The PDK used here is ASAP7 with modified .lib files: the timing, capacitance and power values were changed, while the .lef, .gds and wire RC files are unchanged. All results below are for the modified .lib, and differ from what the original PDK gives.

===== src/rtl/hex_loader.sv =====
// Streams readmemh-format ASCII hex text from a ready/valid byte port into memory writes.
// Define HEXLOAD_COMMENT_EN to accept "//" line comments in the text.
module hex_loader #(
  parameter int ADDR_W = 16,
  parameter int DATA_W = 64
) (
  input  logic              clk,
  input  logic              reset,
  input  logic              rx_valid,
  input  logic [7:0]        rx_data,
  output logic              rx_ready,
  output logic              mem_we,
  output logic [ADDR_W-1:0] mem_addr,
  output logic [DATA_W-1:0] mem_wdata,
  input  logic              mem_ready,
  output logic              done,
  output logic              error
);

  localparam int ADIG  = (ADDR_W + 3) / 4;
  localparam int DDIG  = DATA_W / 4;
  localparam int ACC_W = (4 * ADIG > DATA_W) ? 4 * ADIG : DATA_W;
  localparam int MAXD  = (ADIG > DDIG) ? ADIG : DDIG;
  localparam int CNT_W = $clog2(MAXD + 1);
  localparam logic [CNT_W-1:0] ADIG_C = CNT_W'(ADIG);
  localparam logic [CNT_W-1:0] DDIG_C = CNT_W'(DDIG);

`ifdef HEXLOAD_COMMENT_EN
  typedef enum logic [2:0] {SKIP, ADDR, DATA, WRITE, DONE, ERROR, CMT1, CMT} state_t;
`else
  typedef enum logic [2:0] {SKIP, ADDR, DATA, WRITE, DONE, ERROR} state_t;
`endif

  state_t             state, nxt;
  logic [ACC_W-1:0]   acc, acc_nxt;
  logic [CNT_W-1:0]   cnt, cnt_nxt;
  logic [ADDR_W-1:0]  addr, addr_nxt;
  logic               term_nul, nul_nxt;
  logic               is_sep, is_hex, is_nul, is_at, xfer, nxt_rdy;
  logic [3:0]         nib;

  // Character classes and nibble value of the offered byte.
  always_comb begin
    is_sep = (rx_data == 8'h20) || (rx_data == 8'h09) || (rx_data == 8'h0a) || (rx_data == 8'h0d);
    is_nul = (rx_data == 8'h00);
    is_at  = (rx_data == 8'h40);
    is_hex = 1'b1;
    nib    = 4'h0;
    if (rx_data >= 8'h30 && rx_data <= 8'h39)
      nib = rx_data[3:0];
    else if ((rx_data >= 8'h61 && rx_data <= 8'h66) || (rx_data >= 8'h41 && rx_data <= 8'h46))
      nib = rx_data[3:0] + 4'd9;
    else
      is_hex = 1'b0;
  end

  assign xfer = rx_valid & rx_ready;

  always_comb begin
    nxt      = state;
    acc_nxt  = acc;
    cnt_nxt  = cnt;
    addr_nxt = addr;
    nul_nxt  = term_nul;
    case (state)
      SKIP: if (xfer) begin
        if (is_sep) nxt = SKIP;
        else if (is_at) begin
          nxt = ADDR; acc_nxt = '0; cnt_nxt = '0;
        end else if (is_hex) begin
          nxt = DATA; acc_nxt = ACC_W'(nib); cnt_nxt = CNT_W'(1);
        end else if (is_nul) nxt = DONE;
`ifdef HEXLOAD_COMMENT_EN
        else if (rx_data == 8'h2f) nxt = CMT1;
`endif
        else nxt = ERROR;
      end
      ADDR: if (xfer) begin
        if (is_hex) begin
          if (cnt == ADIG_C) nxt = ERROR;
          else begin
            acc_nxt = {acc[ACC_W-5:0], nib}; cnt_nxt = cnt + CNT_W'(1);
          end
        end else if (is_sep || is_nul) begin
          // An '@' with no digits is malformed, not address zero.
          if (cnt == '0) nxt = ERROR;
          else begin
            addr_nxt = acc[ADDR_W-1:0];
            nxt      = is_nul ? DONE : SKIP;
          end
        end else nxt = ERROR;
      end
      DATA: if (xfer) begin
        if (is_hex) begin
          if (cnt == DDIG_C) nxt = ERROR;
          else begin
            acc_nxt = {acc[ACC_W-5:0], nib}; cnt_nxt = cnt + CNT_W'(1);
          end
        end else if (is_sep || is_nul) begin
          nxt = WRITE; nul_nxt = is_nul;
        end else nxt = ERROR;
      end
      WRITE: if (mem_ready) begin
        addr_nxt = addr + ADDR_W'(1);
        nxt      = term_nul ? DONE : SKIP;
      end
`ifdef HEXLOAD_COMMENT_EN
      CMT1: if (xfer) nxt = (rx_data == 8'h2f) ? CMT : ERROR;
      CMT: if (xfer) begin
        if (rx_data == 8'h0a) nxt = SKIP;
        else if (is_nul) nxt = DONE;
      end
`endif
      default: nxt = state;
    endcase
  end

`ifdef HEXLOAD_COMMENT_EN
  assign nxt_rdy = (nxt == SKIP) || (nxt == ADDR) || (nxt == DATA) || (nxt == CMT1) || (nxt == CMT);
`else
  assign nxt_rdy = (nxt == SKIP) || (nxt == ADDR) || (nxt == DATA);
`endif

  // Outputs are registered from the next state so they line up with it.
  always_ff @(posedge clk or negedge reset) begin
    if (!reset) begin
      state     <= SKIP;
      acc       <= '0;
      cnt       <= '0;
      addr      <= '0;
      term_nul  <= 1'b0;
      rx_ready  <= 1'b0;
      mem_we    <= 1'b0;
      mem_addr  <= '0;
      mem_wdata <= '0;
      done      <= 1'b0;
      error     <= 1'b0;
    end else begin
      state    <= nxt;
      acc      <= acc_nxt;
      cnt      <= cnt_nxt;
      addr     <= addr_nxt;
      term_nul <= nul_nxt;
      rx_ready <= nxt_rdy;
      mem_we   <= (nxt == WRITE);
      done     <= (nxt == DONE);
      error    <= (nxt == ERROR);
      if (state != WRITE && nxt == WRITE) begin
        mem_addr  <= addr;
        mem_wdata <= acc[DATA_W-1:0];
      end
    end
  end

endmodule


===== config.mk =====
export PLATFORM = asap7
export DESIGN_NAME = hex_loader
export DESIGN_NICKNAME = d
export VERILOG_FILES = /design/src/rtl/hex_loader.sv
export SDC_FILE = /design/constraint.sdc
export NUM_CORES = 1
export LEC_CHECK = 0
export ABC_AREA = 1
export BC_NLDM_LIB_FILES = /design/modified/asap7sc7p5t_AO_RVT_FF_nldm_211120.lib /design/modified/asap7sc7p5t_INVBUF_RVT_FF_nldm_220122.lib /design/modified/asap7sc7p5t_OA_RVT_FF_nldm_211120.lib /design/modified/asap7sc7p5t_SIMPLE_RVT_FF_nldm_211120.lib /design/modified/asap7sc7p5t_SEQ_RVT_FF_nldm_220123.lib
export BUFFER_PORTS_ARGS = -buffer_cell BUFx2_ASAP7_75t_R
export CAP_MARGIN = 10
export CORE_AREA = 1.2 1.2 26 18.8
export CORNER = BC
export CTS_CLUSTER_DIAMETER = 20
export DETAILED_ROUTE_END_ITERATION = 12
export DIE_AREA = 0 0 27.2 20
export SLEW_MARGIN = 20
export SYNTH_ARGS = -nofsm -noshare
export SYNTH_HDL_FRONTEND = slang
export SYNTH_SLANG_ARGS = --single-unit

===== constraint.sdc =====
# times in ps, capacitances in fF
create_clock -name clk -period 660 [get_ports clk]
set_clock_uncertainty 15 [all_clocks]
set_input_delay 66 -clock clk [delete_from_list [all_inputs] [get_ports clk]]
set_output_delay 66 -clock clk [all_outputs]
set_load 1 [all_outputs]

===== asap7_excerpts/config.mk =====
# Some lines of asap7/config.mk
# The design's config.mk overrides what is set with ?=.
export DONT_USE_CELLS          = *x1p*_ASAP7* *xp*_ASAP7*
export DONT_USE_CELLS          += SDF* ICG*
export IO_PLACER_H             ?= M4
export IO_PLACER_V             ?= M5
export PLACE_DENSITY ?= 0.60
export MIN_ROUTING_LAYER       ?= M2
export MIN_CLK_ROUTING_LAYER   ?= M4
export MAX_ROUTING_LAYER       ?= M7

===== asap7_excerpts/tech.lef =====
# Some lines of asap7/lef/asap7_tech_1x_201209.lef
LAYER M2
  TYPE ROUTING ;
  DIRECTION HORIZONTAL ;
  WIDTH 0.018 ;
  PITCH 0.045 0.036 ;
END M2
LAYER M3
  TYPE ROUTING ;
  DIRECTION VERTICAL ;
  PITCH 0.036 ;
  WIDTH 0.018 ;
END M3
LAYER M4
  TYPE ROUTING ;
  DIRECTION HORIZONTAL ;
  PITCH 0.048 ;
  WIDTH 0.024 ;
END M4
LAYER M5
  TYPE ROUTING ;
  DIRECTION VERTICAL ;
  PITCH 0.048 ;
  WIDTH 0.024 ;
END M5
LAYER M6
  TYPE ROUTING ;
  DIRECTION HORIZONTAL ;
  PITCH 0.064 ;
  WIDTH 0.032 ;
END M6
LAYER M7
  TYPE ROUTING ;
  DIRECTION VERTICAL ;
  PITCH 0.064 ;
  WIDTH 0.032 ;
  TYPE ROUTING ;
  DIRECTION VERTICAL ;
END M7
# Some lines of asap7/lef/asap7sc7p5t_28_R_1x_220121a.lef
SITE asap7sc7p5t
  CLASS CORE ;
  SIZE 0.054 BY 0.270 ;
END asap7sc7p5t

===== asap7_excerpts/setRC.tcl =====
# Some lines of asap7/setRC.tcl
# kohm/um and fF/um, for estimates until the routed wires are extracted.
set_layer_rc -layer M2 -resistance 4.62311E-02 -capacitance 1.84542E-01
set_layer_rc -layer M3 -resistance 3.63251E-02 -capacitance 1.53955E-01
set_layer_rc -layer M4 -resistance 2.03083E-02 -capacitance 1.89434E-01
set_layer_rc -layer M5 -resistance 1.93005E-02 -capacitance 1.71593E-01
set_layer_rc -layer M6 -resistance 1.18619E-02 -capacitance 1.76146E-01
set_layer_rc -layer M7 -resistance 1.25311E-02 -capacitance 1.47030E-01
set_wire_rc -signal -resistance 3.23151E-02 -capacitance 1.73323E-01
set_wire_rc -clock -resistance 5.13971E-02 -capacitance 1.44549E-01

===== asap7_excerpts/modified/cells.lib =====
/* modified .lib: these are not the original PDK's values */
/* Excerpt of the modified library that the flow read. It holds, for a selection of cell families,
   the type with the most total area after synthesis (run 1). It also covers part of the worst setup
   path after synthesis (run 1). Delay tables are given for some arcs of that path, cut to the rows
   and columns near its slews and loads. The other tables are samples, cut to their first index
   points. Units and nominal conditions, the same in each file, are given once. Other cells,
   attributes and tables are omitted. */
/* /design/modified/asap7sc7p5t_AO_RVT_FF_nldm_211120.lib (modified) */
library (asap7sc7p5t_AO_RVT_FF_nldm_211120) {
  delay_model : table_lookup;
  capacitive_load_unit (1,ff);
  leakage_power_unit : "1pW";
  time_unit : "1ps";
  voltage_unit : "1V";
  nom_voltage : 0.77;
  lu_table_template (delay_template_7x7_x1) {
    variable_1 : input_net_transition;
    variable_2 : total_output_net_capacitance;
  }
  cell (AO21x1_ASAP7_75t_R) {
    area : 0.08748;
    leakage_power () {
      value : 104.979;
    }
    pin (Y) {
      direction : output;
      function : "(A1 * A2) + (B)";
      max_capacitance : 46.08;
      timing () {
        related_pin : "A1";
        timing_sense : positive_unate;
        timing_type : combinational;
        cell_rise (delay_template_7x7_x1) {
          index_1 ("5, 10, 20");
          index_2 ("0.72, 1.44, 2.88");
          values ( \
            "16.4894, 19.5313, 24.9799", \
            "17.6635, 20.7104, 26.1517", \
            "19.6074, 22.7101, 28.2093" \
          );
        }
      }
    }
    pin (A1) {
      direction : input;
      capacitance : 0.496006;
    }
    pin (A2) {
      direction : input;
      capacitance : 0.507338;
    }
    pin (B) {
      direction : input;
      capacitance : 0.50757;
    }
  }
}
/* /design/modified/asap7sc7p5t_INVBUF_RVT_FF_nldm_220122.lib (modified) */
library (asap7sc7p5t_INVBUF_RVT_FF_nldm_211120) {
  lu_table_template (delay_template_7x7_x1) {
    variable_1 : input_net_transition;
    variable_2 : total_output_net_capacitance;
  }
  cell (BUFx12f_ASAP7_75t_R) {
    area : 0.26244;
    pin (Y) {
      direction : output;
      function : "A";
      max_capacitance : 368.64;
      timing () {
        related_pin : "A";
        timing_sense : positive_unate;
        timing_type : combinational;
        cell_rise (delay_template_7x7_x1) {
          index_1 ("10, 20, 40");
          index_2 ("23.04, 46.08, 92.16");
          values ( \
            "25.1498, 33.1711, 48.6291", \
            "28.6066, 36.6457, 52.1196", \
            "33.3955, 41.4933, 57.0454" \
          );
        }
      }
    }
    pin (A) {
      direction : input;
      capacitance : 2.44564;
    }
  }
  cell (BUFx2_ASAP7_75t_R) {
    area : 0.0729;
    leakage_power () {
      value : 159.171;
    }
    pin (Y) {
      direction : output;
      function : "A";
      max_capacitance : 92.16;
    }
    pin (A) {
      direction : input;
      capacitance : 0.542419;
    }
  }
  cell (INVx1_ASAP7_75t_R) {
    area : 0.04374;
    leakage_power () {
      value : 55.1214;
    }
    pin (Y) {
      direction : output;
      function : "!A";
      max_capacitance : 46.08;
      timing () {
        related_pin : "A";
        timing_sense : negative_unate;
        timing_type : combinational;
        cell_rise (delay_template_7x7_x1) {
          index_1 ("5, 10");
          index_2 ("2.88, 5.76");
          values ( \
            "10.8292, 18.3138", \
            "12.4623, 19.9859" \
          );
        }
      }
    }
    pin (A) {
      direction : input;
      capacitance : 0.690553;
    }
  }
}
/* /design/modified/asap7sc7p5t_OA_RVT_FF_nldm_211120.lib (modified) */
library (asap7sc7p5t_OA_RVT_FF_nldm_211120) {
  lu_table_template (delay_template_7x7_x1) {
    variable_1 : input_net_transition;
    variable_2 : total_output_net_capacitance;
  }
  power_lut_template (power_template_7x7_x1) {
    variable_1 : input_transition_time;
    variable_2 : total_output_net_capacitance;
  }
  cell (OAI21x1_ASAP7_75t_R) {
    area : 0.11664;
    leakage_power () {
      value : 129.12;
    }
    pin (Y) {
      direction : output;
      function : "(!A1 * !A2) + (!B)";
      max_capacitance : 46.08;
      timing () {
        related_pin : "A1";
        timing_sense : negative_unate;
        timing_type : combinational;
        cell_rise (delay_template_7x7_x1) {
          index_1 ("5, 10");
          index_2 ("0.72, 1.44, 2.88");
          values ( \
            "12.0461, 15.0733, 20.9303", \
            "14.4246, 17.4043, 23.2792" \
          );
        }
      }
      internal_power () {
        related_pin : "B";
        when : "(!A1 * A2)";
        rise_power (power_template_7x7_x1) {
          index_1 ("5, 10");
          index_2 ("0.72, 1.44, 2.88");
          values ( \
            "0.708363, 0.72206, 0.74111", \
            "0.691953, 0.700218, 0.717682" \
          );
        }
      }
    }
    pin (A1) {
      direction : input;
      capacitance : 1.21443;
    }
    pin (A2) {
      direction : input;
      capacitance : 1.05734;
    }
    pin (B) {
      direction : input;
      capacitance : 1.35131;
    }
  }
}
/* /design/modified/asap7sc7p5t_SIMPLE_RVT_FF_nldm_211120.lib (modified) */
library (asap7sc7p5t_SIMPLE_RVT_FF_nldm_250407) {
  lu_table_template (delay_template_7x7) {
    variable_1 : input_net_transition;
    variable_2 : total_output_net_capacitance;
  }
  power_lut_template (power_template_7x7) {
    variable_1 : input_transition_time;
    variable_2 : total_output_net_capacitance;
  }
  cell (AND2x2_ASAP7_75t_R) {
    area : 0.08748;
    cell_leakage_power : 167.243;
    leakage_power () {
      value : 167.243;
    }
    pin (Y) {
      direction : output;
      function : "(A * B)";
      max_capacitance : 92.16;
    }
    pin (A) {
      direction : input;
      capacitance : 0.565527;
    }
    pin (B) {
      direction : input;
      capacitance : 0.577011;
    }
  }
  cell (AND4x2_ASAP7_75t_R) {
    area : 0.11664;
    pin (Y) {
      direction : output;
      function : "(A * B * C * D)";
      max_capacitance : 92.16;
      timing () {
        related_pin : "C";
        timing_sense : positive_unate;
        timing_type : combinational;
        cell_rise (delay_template_7x7) {
          index_1 ("10, 20, 40");
          index_2 ("1.44, 2.88, 5.76");
          values ( \
            "30.5102, 34.2399, 40.3097", \
            "32.162, 35.8886, 41.9543", \
            "35.0914, 38.8953, 45.0228" \
          );
        }
      }
    }
    pin (A) {
      direction : input;
      capacitance : 0.656848;
    }
    pin (B) {
      direction : input;
      capacitance : 0.613642;
    }
    pin (C) {
      direction : input;
      capacitance : 0.611367;
    }
    pin (D) {
      direction : input;
      capacitance : 0.629098;
    }
  }
  cell (NAND3x1_ASAP7_75t_R) {
    area : 0.16038;
    cell_leakage_power : 128.812;
    leakage_power () {
      value : 128.812;
    }
    pin (Y) {
      direction : output;
      function : "(!A) + (!B) + (!C)";
      max_capacitance : 46.08;
      timing () {
        related_pin : "A";
        timing_sense : negative_unate;
        timing_type : combinational;
        cell_fall (delay_template_7x7) {
          index_1 ("10, 20");
          index_2 ("1.44, 2.88, 5.76");
          values ( \
            "8.83953, 11.9732, 18.1107", \
            "10.7858, 14.7659, 21.2217" \
          );
        }
      }
      internal_power () {
        related_pin : "C";
        rise_power (power_template_7x7) {
          index_1 ("5, 10, 20");
          index_2 ("0.72, 1.44");
          values ( \
            "1.5801, 1.58314", \
            "1.555, 1.55783", \
            "1.53672, 1.53945" \
          );
        }
      }
    }
    pin (A) {
      direction : input;
      capacitance : 1.49171;
    }
    pin (B) {
      direction : input;
      capacitance : 1.45106;
    }
    pin (C) {
      direction : input;
      capacitance : 1.40008;
    }
  }
  cell (NAND3x2_ASAP7_75t_R) {
    area : 0.2916;
    pin (Y) {
      direction : output;
      function : "(!A) + (!B) + (!C)";
      max_capacitance : 92.16;
      timing () {
        related_pin : "B";
        timing_sense : negative_unate;
        timing_type : combinational;
        cell_rise (delay_template_7x7) {
          index_1 ("20, 40, 80");
          index_2 ("2.88, 5.76");
          values ( \
            "17.5967, 21.9808", \
            "23.2385, 28.7066", \
            "31.5345, 38.6778" \
          );
        }
      }
    }
    pin (A) {
      direction : input;
      capacitance : 3.03565;
    }
    pin (B) {
      direction : input;
      capacitance : 2.96199;
    }
    pin (C) {
      direction : input;
      capacitance : 2.74817;
    }
  }
  cell (NOR2x1_ASAP7_75t_R) {
    area : 0.08748;
    cell_leakage_power : 49.5427;
    leakage_power () {
      value : 49.5427;
    }
    pin (Y) {
      direction : output;
      function : "(!A * !B)";
      max_capacitance : 46.08;
      timing () {
        related_pin : "A";
        timing_sense : negative_unate;
        timing_type : combinational;
        cell_rise (delay_template_7x7) {
          index_1 ("5, 10, 20");
          index_2 ("0.72, 1.44, 2.88");
          values ( \
            "11.9441, 15.2695, 21.7737", \
            "14.0895, 17.5211, 24.0578", \
            "16.8535, 20.9449, 28.2082" \
          );
        }
      }
    }
    pin (A) {
      direction : input;
      capacitance : 0.871552;
    }
    pin (B) {
      direction : input;
      capacitance : 0.883352;
    }
  }
  cell (OR3x2_ASAP7_75t_R) {
    area : 0.10206;
    cell_leakage_power : 137.916;
    leakage_power () {
      value : 137.916;
    }
    pin (Y) {
      direction : output;
      function : "(A) + (B) + (C)";
      max_capacitance : 92.16;
      timing () {
        related_pin : "A";
        timing_sense : positive_unate;
        timing_type : combinational;
        cell_rise (delay_template_7x7) {
          index_1 ("5, 10");
          index_2 ("1.44, 2.88, 5.76");
          values ( \
            "17.8195, 21.2583, 27.4625", \
            "20.1846, 23.6199, 29.8383" \
          );
        }
      }
    }
    pin (A) {
      direction : input;
      capacitance : 0.589114;
    }
    pin (B) {
      direction : input;
      capacitance : 0.551821;
    }
    pin (C) {
      direction : input;
      capacitance : 0.579067;
    }
  }
  cell (TIEHIx1_ASAP7_75t_R) {
    area : 0.04374;
    cell_leakage_power : 0.838901;
    leakage_power () {
      value : 0.838901;
    }
    pin (H) {
      direction : output;
      function : "1";
    }
  }
  cell (XOR2x2_ASAP7_75t_R) {
    area : 0.16038;
    cell_leakage_power : 152.988;
    leakage_power () {
      value : 152.988;
    }
    pin (Y) {
      direction : output;
      function : "(A * !B) + (!A * B)";
      max_capacitance : 92.16;
      timing () {
        related_pin : "A";
        timing_sense : non_unate;
        timing_type : combinational;
        cell_rise (delay_template_7x7) {
          index_1 ("5, 10, 20");
          index_2 ("1.44, 2.88, 5.76");
          values ( \
            "26.9915, 30.0124, 35.1547", \
            "28.7061, 31.7317, 36.873", \
            "31.6879, 34.7161, 39.8606" \
          );
        }
      }
    }
    pin (A) {
      direction : input;
      capacitance : 1.10537;
    }
    pin (B) {
      direction : input;
      capacitance : 1.20073;
    }
  }
}
/* /design/modified/asap7sc7p5t_SEQ_RVT_FF_nldm_220123.lib (modified) */
library (asap7sc7p5t_SEQ_RVT_FF_nldm_220123) {
  lu_table_template (delay_template_7x7) {
    variable_1 : input_net_transition;
    variable_2 : total_output_net_capacitance;
  }
  power_lut_template (passive_power_template_7x1) {
    variable_1 : input_transition_time;
  }
  cell (DFFASRHQNx1_ASAP7_75t_R) {
    area : 0.37908;
    leakage_power () {
      value : 224.992;
    }
    pin (QN) {
      direction : output;
      function : "IQN";
      max_capacitance : 46.08;
      timing () {
        related_pin : "CLK";
        timing_sense : non_unate;
        timing_type : rising_edge;
        cell_rise (delay_template_7x7) {
          index_1 ("5, 10, 20");
          index_2 ("0.72, 1.44");
          values ( \
            "41.7466, 45.7377", \
            "43.4587, 47.4611", \
            "46.5185, 50.5214" \
          );
        }
      }
    }
    pin (CLK) {
      direction : input;
      capacitance : 0.377364;
      internal_power () {
        when : "(!D * !RESETN * !SETN * !QN)";
        rise_power (passive_power_template_7x1) {
          index_1 ("5, 10, 20");
          values ( \
            "0.51513, 0.507676, 0.500457" \
          );
        }
      }
    }
    pin (D) {
      direction : input;
      capacitance : 0.467572;
    }
    pin (RESETN) {
      direction : input;
      capacitance : 0.602182;
    }
    pin (SETN) {
      direction : input;
      capacitance : 0.873345;
    }
    ff (IQN,IQNN) {
      clear : "!SETN";
      clocked_on : "CLK";
      next_state : "!D";
      preset : "!RESETN";
    }
  }
}

Results with the modified .lib:
# Word level (Yosys, flattened, before mapping)
# Cells that the tools add are included.
# word_totals
register_bits	173
in_bits	12
output_inout_bits	84
wordCells	121
# op_classes
n_addsub	3
magnitude_cmp	6
n_eq_ne	29
mux	50
bitwise_logic	2
reduce_logical	20
# op_table
cell	n
2-to-1 mux 64 bit	10
one-hot mux 64 bit (3 select lines)	1
2-to-1 mux 16 bit	5
2-to-1 mux 5 bit	10
2-to-1 mux 3 bit	16
one-hot mux 16 bit (2 select lines)	1
== test 8 x 4 -> 1 bit, second input constant	3
inequality test 2 bit, second input constant	12
adder 16 x 1 -> 16 bit, second input constant	1
greater-or-equal comparator 8 x 7 -> 1 bit, second input constant	2
less-or-equal comparator 8 x 7 -> 1 bit, second input constant	2
one-hot mux 5 bit (3 select lines)	1
== test 3 x 2 -> 1 bit, second input constant	4
one-hot mux 3 bit (4 select lines)	1
AND reduction 10 bit	1
== test 8 x 6 -> 1 bit, second input constant	1
== test 8 x 7 -> 1 bit, second input constant	1
greater-or-equal comparator 8 x 6 -> 1 bit, second input constant	1
less-or-equal comparator 8 x 6 -> 1 bit, second input constant	1
zero test 8 bit	1
2-to-1 mux 4 bit	2
logical OR 1 bit	7
== test 3 x 1 -> 1 bit, second input constant	2
== test 3 bit, second input constant	2
16 further kinds	22

# Logic depth before layout (Yosys ltp)
# Gate-level depths: netlist (run 1).
# depth
ltp_word	13
ltp_mapped	16
mapped_depth_nobuf	15

# Worst setup path before layout (run 1)
# No wires, ideal clock.
# synth_path
path_kind	in2reg
from	input port rx_data[2]
to	register mem_wdata[11]
setup_time_ps	17.0
arrival_time_ps	326.6
setup_slack_ps	301.4
stages	15
n_path_buf	1
cell_sequence	INVx1 AND4x2 NAND2x1 NAND3x2 INVx1 NAND2x1 INVx1 NAND2x1 NAND3x1 INVx2 NAND3x2 INVx8 BUFx12f NAND3x2 NAND2x2
# synth_via
elab_chain_len	12
# synth_rtl
element	line_no	source
start, declared	10	input logic [7:0] rx_data,
greater-or-equal comparator 8 x 7 -> 1 bit / less-or-equal comparator 8 x 7 -> 1 bit (equally long branches)	51	else if ((rx_data >= 8'h61 && rx_data <= 8'h66) || (rx_data >= 8'h41 && rx_data <= 8'h46))
logical AND 1 bit	51	
logical OR 1 bit	51	
2-to-1 mux 1 bit	51	
2-to-1 mux 1 bit	49	if (rx_data >= 8'h30 && rx_data <= 8'h39)
2-to-1 mux 3 bit	70	end else if (is_hex) begin
2-to-1 mux 3 bit	68	else if (is_at) begin
2-to-1 mux 3 bit	67	if (is_sep) nxt = SKIP;
2-to-1 mux 3 bit	66	SKIP: if (xfer) begin
one-hot mux 3 bit (4 select lines) *	65	case (state)
net nxt[2]	34	state_t state, nxt;
== test 3 x 2 -> 1 bit *	148	if (state != WRITE && nxt == WRITE) begin
logical AND 1 bit *	148	
end signal, assigned	150	mem_wdata <= acc[DATA_W-1:0];
end, declared	14	output logic [DATA_W-1:0] mem_wdata,
# Mark *: on every way through the listed nets, which the timed path passes. The rest lies on a longest branch.
# A chain may end at the register's enable or synchronous reset.

# Worst setup path after layout (run 1)
# layout_path
from	register state[1]
to	register addr[12]
# layout_via
elab_chain_len	3
# layout_rtl
element	line_no	source
start, declared	34	
start signal, assigned	139	state <= nxt;
== test 3 x 1 -> 1 bit / == test 3 x 2 -> 1 bit (equally long branches)	65	
inequality test 2 bit (no line) / nonzero test 2 bit (equally long branches)	--	
AND reduction 6 bit (no line)	--	
end signal, assigned	142	addr <= addr_nxt;
end, declared	37	logic [ADDR_W-1:0] addr, addr_nxt;
# Parallel ways exist; a longest one is shown, timed or not.

# Cells and area after synthesis (run 1), for the excerpt's cell types
# synth_cells_by_type
cell_type	n	area_um2
DFFASRHQNx1	173	65.581
NAND3x1	81	12.991
OAI21x1	88	10.264
INVx1	203	8.879
AO21x1	93	8.136
NOR2x1	81	7.086
AND2x2	79	6.911
NAND3x2	12	3.499
BUFx2	42	3.062
BUFx12f	8	2.100
XOR2x2	3	0.481
AND4x2	1	0.117
OR3x2	1	0.102
TIEHIx1	1	0.044
types not in the excerpt (23)	200	19.683
all cells	1066	148.935

# Cell delays on the worst setup path before layout (run 1)
# No wires, ideal clock.
# synth_launch
path_kind	in2reg
port_arrival_ps	66.0
# synth_arcs
cell_type	pins	edge_in_out	in_slew_ps	output_load_fF	arc_delay_ps
INVx1	A->Y	fall->rise	0.0	3.24	10.1
AND4x2	C->Y	rise->rise	20.1	4.65	39.6
NAND2x1	B->Y	rise->fall	24.9	5.01	20.9
NAND3x2	B->Y	fall->rise	30.0	4.37	23.0
INVx1	A->Y	rise->fall	28.3	1.10	9.8
NAND2x1	A->Y	fall->rise	11.8	1.82	14.0
INVx1	A->Y	rise->fall	18.0	1.13	8.5
NAND2x1	B->Y	fall->rise	10.1	1.49	10.8
NAND3x1	A->Y	rise->fall	17.6	2.79	13.9
INVx2	A->Y	fall->rise	20.5	3.63	12.4
NAND3x2	C->Y	rise->fall	15.4	13.36	22.1
INVx8	A->Y	fall->rise	47.6	21.05	21.7
BUFx12f	A->Y	rise->rise	27.6	30.25	33.0
NAND3x2	A->Y	rise->fall	29.8	2.14	10.8
NAND2x2	A->Y	fall->rise	15.5	0.47	10.1
# synth_path_end
arrival_time_ps	326.6
required_time_ps	628.0
setup_slack_ps	301.4

Results with the modified .lib:
==> results_dict.tcl, run 1 <==
set metrics [dict create \
    wl_m3_mm 1.36 \
    rsz0062_at_grt "no" \
    cap_violations 0 \
    top_layer "M5" \
    first_pass_iters 4 \
    internal_power_mw 1.57 \
    stdcell_count 1440 \
    start_util_pct 34.8 \
    critPathKind "reg -> reg" \
    drc 0 \
    worstPathRequired_ps 709 \
    design.die.area_um2 544 \
    yosysMostFrequentCell "INVx1" \
    ir_drop_uv 3380 \
    wl_m4_um 212 \
    drt_wl_total_mm 2.84 \
    pin_count 96 \
    setup_viol 0 \
    yosysTopAreaCell "DFFASRHQNx1" \
    synthTopCellsByCount "203 x INVx1, 173 x DFFASRHQNx1, 123 x NAND2x1" \
    timing.slew.headroom_pct 8.99 \
    fillCellCount 2086 \
    critPathLaunchType "register" \
    crit_path_end_kind "register" \
    yosysUniqueCellTypes 37 \
    netlist_instances 1066 \
    clockRootBuffer "BUFx8" \
    grt_start_max_net_pins 133 \
    gp_congestion 0.535 \
    finalSetupTns_ps 0 \
    synth_ff_type "DFFASRHQNx1" \
    die_w_um 27.2 \
    io_buffer_count 95 \
    hpwl_mm 1.82 \
    fin_crit_sh_pct 71.5 \
    cts_resized 0 \
    grt_usage_pct 6.50 \
    wl_m2_mm 1.21 \
    h-tree-depth 4 \
    seq_area_frac_synth_pct 44.0 \
    power.density_nw_per_um2 13200 \
    hold_path_class "in -> async" \
    antenna_left 0 \
    p_total_mw 2.23 \
    swShare_pct 29.6 \
    grt_pass1_wl_mm 4.55 \
    cts_hold_buf 1 \
    clock_latency_ps 82 \
    tightest_slew_ps 291 \
    synth_top_area_share_pct 44.0 \
    cp.arrival_ps 521 \
    vias 9298 \
    clk_pin_slew_worst_paths_ps 14 \
    post-route-min-period_ps 472 \
    p_sw_uw 659 \
    wl_per_cell_um 1.97 \
    p_leak_nw 116 \
    drt_iter0_drc 210 \
    drive_gt1_share_pct 19.5 \
    core_um2 427 \
    syn_area_um2 149 \
    row_count 64 \
    place_inst 1405 \
    cts_tree "done" \
    finalHoldViolCount 0 \
    synth.area.top_cells "DFFASRHQNx1 44%, NAND3x1 8.7%, NAND2x1 7.2%, OAI21x1 6.9%, INVx1 6.0%" \
    clockPowerShare_pct 18.9 \
    grt_overflow 0 \
    via_per_inst 6.46 \
    cts.sinks 173 \
    dieHeight_um 20 \
    critPathMaxFanout 72 \
    cts_buffer_depth 2 \
    synth_seq_cells 173 \
    combPwrFrac_pct 35.2 \
    ys_async_sr_fraction_pct 100 \
    cts_setup_buffers 0 \
    grt_pass1_vias 8694 \
    run_status "finished clean" \
    area_growth_pct 13.6 \
    diodes 0 \
    avgSynthCellArea_um2 0.140 \
    timing.fmax_mhz 2120 \
    cts_buffers 17 \
    ys_warn_count 1 \
    timing.final.max_slew_violations 0 \
    fin_nets 1311 \
    seqPwrFrac_pct 45.8 \
]
-- state kept, by name (all words and copies together) (netlist names) --
signal,cells
error,1
rx_ready,1
mem_we,1
mem_addr,16
cnt,5
term_nul,1
done,1
addr,16
mem_wdata,64
state,3
acc,64
-- layer usage --
metal / global-route usage [%] / vias up
M3: 12.5 / 414
M4: 2.39 / 86
M6: 0 / 0
M2: 15.5 / 5237
M5: 1.40 / 0
M7: 0 / -
M1: - / 3561
-- logic make-up (layout without fill, tap and decap cells) --
logic type      Yosys count  in the layout  share of synthesized area, %
simple gates            408            408                          30.2
buf+inv                 272            346                          10.8
flops                   173            173                          44.0
compound gates          209            209                          14.7
xor+xnor                  3              3                         0.323
other cells               1            173                        0.0294
-- power by group through the flow --
stage	Clock (mW)	Combinational [mW]	Sequential [mW]
6_report	0.422	0.785	1.02
5_1_grt	0.441	0.833	1.03
4_1_cts	0.428	0.794	1.02
3_5_place_dp	0	0.792	1.04
3_3_place_gp	0	0.786	1.04
2_1_floorplan	0	0.646	1.02
-- through the flow --
step                util [%]  hold slack, ps  cell area [um^2]  worst slack (ps)
finish                  39.6           0.588               169               188
CTS                     39.4            7.31               169               215
floorplan                  -            27.8               156               301
global route            39.6            3.33               169               190
detailed placement      37.8            29.8               161               199
global placement        37.8            29.6               161               205
-- critical path, stage by stage, from the launching register on --
cell	delay, ps
DFFASRHQNx1	72
NOR2x2	48
NAND2x2	19
BUFx6f	49
BUFx3	114
NAND2x1	22
AOI21x1	16
-- worst paths after layout --
path                       depth (start not counted)           startpoint                         to  slack, ps
setup / recovery                                   6   state[1]$_DFF_PN0_       addr[12]$_DFFE_PN0P_        188
hold / removal                                     2                reset  mem_wdata[41]$_DFFE_PN0P_        0.6
setup reg to reg                                   6   state[1]$_DFF_PN0_       addr[12]$_DFFE_PN0P_        188
hold reg to reg                                    1  addr[8]$_DFFE_PN0P_        addr[8]$_DFFE_PN0P_         30
max in group asynchronous                          3                reset         state[1]$_DFF_PN0_        480
min in group clk                                   4           rx_data[3]         acc[3]$_DFFE_PN0P_         14
-- cell type report --
type	instances	area (um^2)	share of cell area [%]
tie	173	7.57	4.47
sequential	173	65.6	38.8
multi-input combinational	620	67.4	39.8
clock buffer	23	6.37	3.77
clock inverter	9	0.642	0.379
tap	128	3.73	2.21
timing repair buffer	105	8.51	5.03
inverter	209	9.35	5.52
-- cell usage in the layout (no fill, tap or decap), types with 4 or more instances in the layout --
cell         Yosys  layout
INVx3            0       4
NAND3x2         12      12
NOR2x1          81      81
AOI21x1         14      14
DFFASRHQNx1    173     173
AND2x2          79      78
NAND3x1         81      81
BUFx6f           0       4
INVx1          203     204
BUFx16f          0      20
AO21x1          93      93
INVx2            5       6
BUFx2           42      96
OAI21x1         88      88
TIEHIx1          1     173
NAND2x2         12      13
AND3x1          10      10
AND4x1           4       4
NAND2x1        123     122
Note: power is estimated with default switching activity, not from simulation.
==> inputs of run 2 (changes only) <==
==> constraint.sdc (replaced) <==
# times in ps, capacitances in fF
create_clock -name clk -period 390 [get_ports clk]
set_clock_uncertainty 15 [all_clocks]
set_input_delay 39 -clock clk [delete_from_list [all_inputs] [get_ports clk]]
set_output_delay 39 -clock clk [all_outputs]
set_load 1 [all_outputs]
Results with the modified .lib:
==> results_dict.tcl, run 2 (synthesis results as in run 1) <==
set metrics [dict create \
    run_status "finished with violations" \
    violations "negative hold slack" \
    critPathMaxFanout 24 \
    hold_ws_ps -0.0858 \
    die_w_um 27.2 \
    cp_top_family "simple AND/OR/NAND/NOR gates" \
    layout_commonest_cell "INVx1" \
    reg_top3 "acc: 64 flops, mem_wdata: 64 flops" \
    timing.slew.headroom_pct 35.3 \
    p_total_mw 3.73 \
    antenna_left 0 \
    h-tree-depth 4 \
    clock_latency_ps 83 \
    timing.fmax_mhz 2660 \
    area_growth_pct 16.6 \
    grt_start_max_net_pins 65 \
    fin_crit_sh_pct 96.3 \
    io_buffer_count 95 \
    grt_pass1_vias 8666 \
    worstPathBufferInverterCount 4 \
    fillCellCount 2123 \
    gp_congestion 0.547 \
    finalSetupTns_ps 0 \
    worst-path-stages 9 \
    wl_per_cell_um 1.90 \
    via_per_inst 6.41 \
    fin_nets 1359 \
    power.density_nw_per_um2 21500 \
    ir_drop_uv 5140 \
    cpMaxStageDelayCell "DFFASRHQNx1" \
    drive_gt1_share_pct 22.3 \
    hold_path_class "in -> async" \
    critPathLaunchType "register" \
    cts_tree "done" \
    max_stage_delay_ps 65 \
    final_area_um2 174 \
    crit_path_end_kind "register" \
    crit_chain "INVx1, OR3x1, INVx1, AO221x1, INVx1, AND2x4, BUFx6f, NOR2x1, AO21x1" \
    cts_buffer_depth 2 \
    grt_pass1_wl_mm 4.55 \
    worstPathRequired_ps 438 \
    tightest_slew_ps 207 \
    critPathKind "reg -> reg" \
    setup_viol 0 \
    diodes 0 \
    place_inst 1441 \
    drc 0 \
    first_pass_iters 4 \
    core_um2 427 \
    clockRootBuffer "BUFx8" \
    hpwl_mm 2.01 \
    design.die.area_um2 544 \
    r2r_cells 9 \
    dp_slack_ps 6.78 \
    clk_pin_slew_worst_paths_ps 14 \
    dieHeight_um 20 \
    finalHoldViolCount 1 \
    cp.arrival_ps 423 \
    stdcell_count 1488 \
    row_count 64 \
    vias 9537 \
    drt_wl_total_mm 2.82 \
    cts_buffers 17 \
    drt_iter0_drc 229 \
    timing.final.max_slew_violations 0 \
    final.setup.worst_slack_ps 14.5 \
    cts.sinks 173 \
    utilization_pct 40.6 \
    post-route-min-period_ps 375 \
    pin_count 96 \
    place_area_um2 166 \
    p_leak_nw 127 \
    layout_common_cells "205 x INVx1, 173 x DFFASRHQNx1, 173 x TIEHIx1" \
    crit_top_cell "INVx1" \
    start_util_pct 34.8 \
    cap_violations 0 \
    grt_usage_pct 6.45 \
    grt_overflow 0 \
]
[run 2: changes by cell type in the layout (fill, tap and decap cells not counted)]
cell and delta:
BUFx4f -1, BUFx12f +1, INVx5 -1, BUFx6f +18, INVx2 +6, BUFx2 +9
INVx4 -2, INVx1 +1, BUFx16f -4, BUFx24 +1, BUFx3 +21, INVx3 -1
[run 2: per-layer routing]
layer	up-vias	track usage (%)	wire, um
M7	-	0	0
M6	0	0	0
M5	0	1.37	69
M4	81	2.15	190
M3	391	12.2	1340
M2	5405	15.9	1220
M1	3660	-	-
[run 2: path summary, 6_finish.rpt]
kind,startpoint,end,slack [ps]
max in group asynchronous,reset,mem_wdata[7]$_DFFE_PN0P_,248
min reg2reg,addr[8]$_DFFE_PN0P_,addr[8]$_DFFE_PN0P_,31
max reg2reg,state[2]$_DFF_PN0_,acc[45]$_DFFE_PN0P_,15
min,reset,acc[43]$_DFFE_PN0P_,-0.09
max,state[2]$_DFF_PN0_,acc[45]$_DFFE_PN0P_,15
min in group clk,rx_data[5],acc[1]$_DFFE_PN0P_,8
[run 2: repair_timing]
action,in CTS,in global routing
setup buffers,0,5
hold buffers,10,0
resized for setup,0,2
endpoints found under the hold margin,77,0
endpoints found under the setup margin,0,91
[run 2: final cells by class]
class	instances	area [um^2]	area share, %
clock buffers	20	5.61	3.23
tie cells	173	7.57	4.36
inverters	209	9.35	5.38
multi-input cells	620	67.4	38.8
flip-flops and latches	173	65.6	37.8
repair buffers	153	13.7	7.89
well taps	128	3.73	2.15
clock inverters	12	0.685	0.395
[run 2: worst register-to-register path: stages (launching register included)]
cell	delay, ps
DFFASRHQNx1	65
INVx1	19
OR3x1	51
INVx1	23
AO221x1	44
INVx1	10
AND2x4	28
BUFx6f	59
NOR2x1	21
AO21x1	19
[run 2: power by group]
part,switching (mW),internal [mW]
sequential,0.154,1.57
clock,0.244,0.403
combinational,0.709,0.653
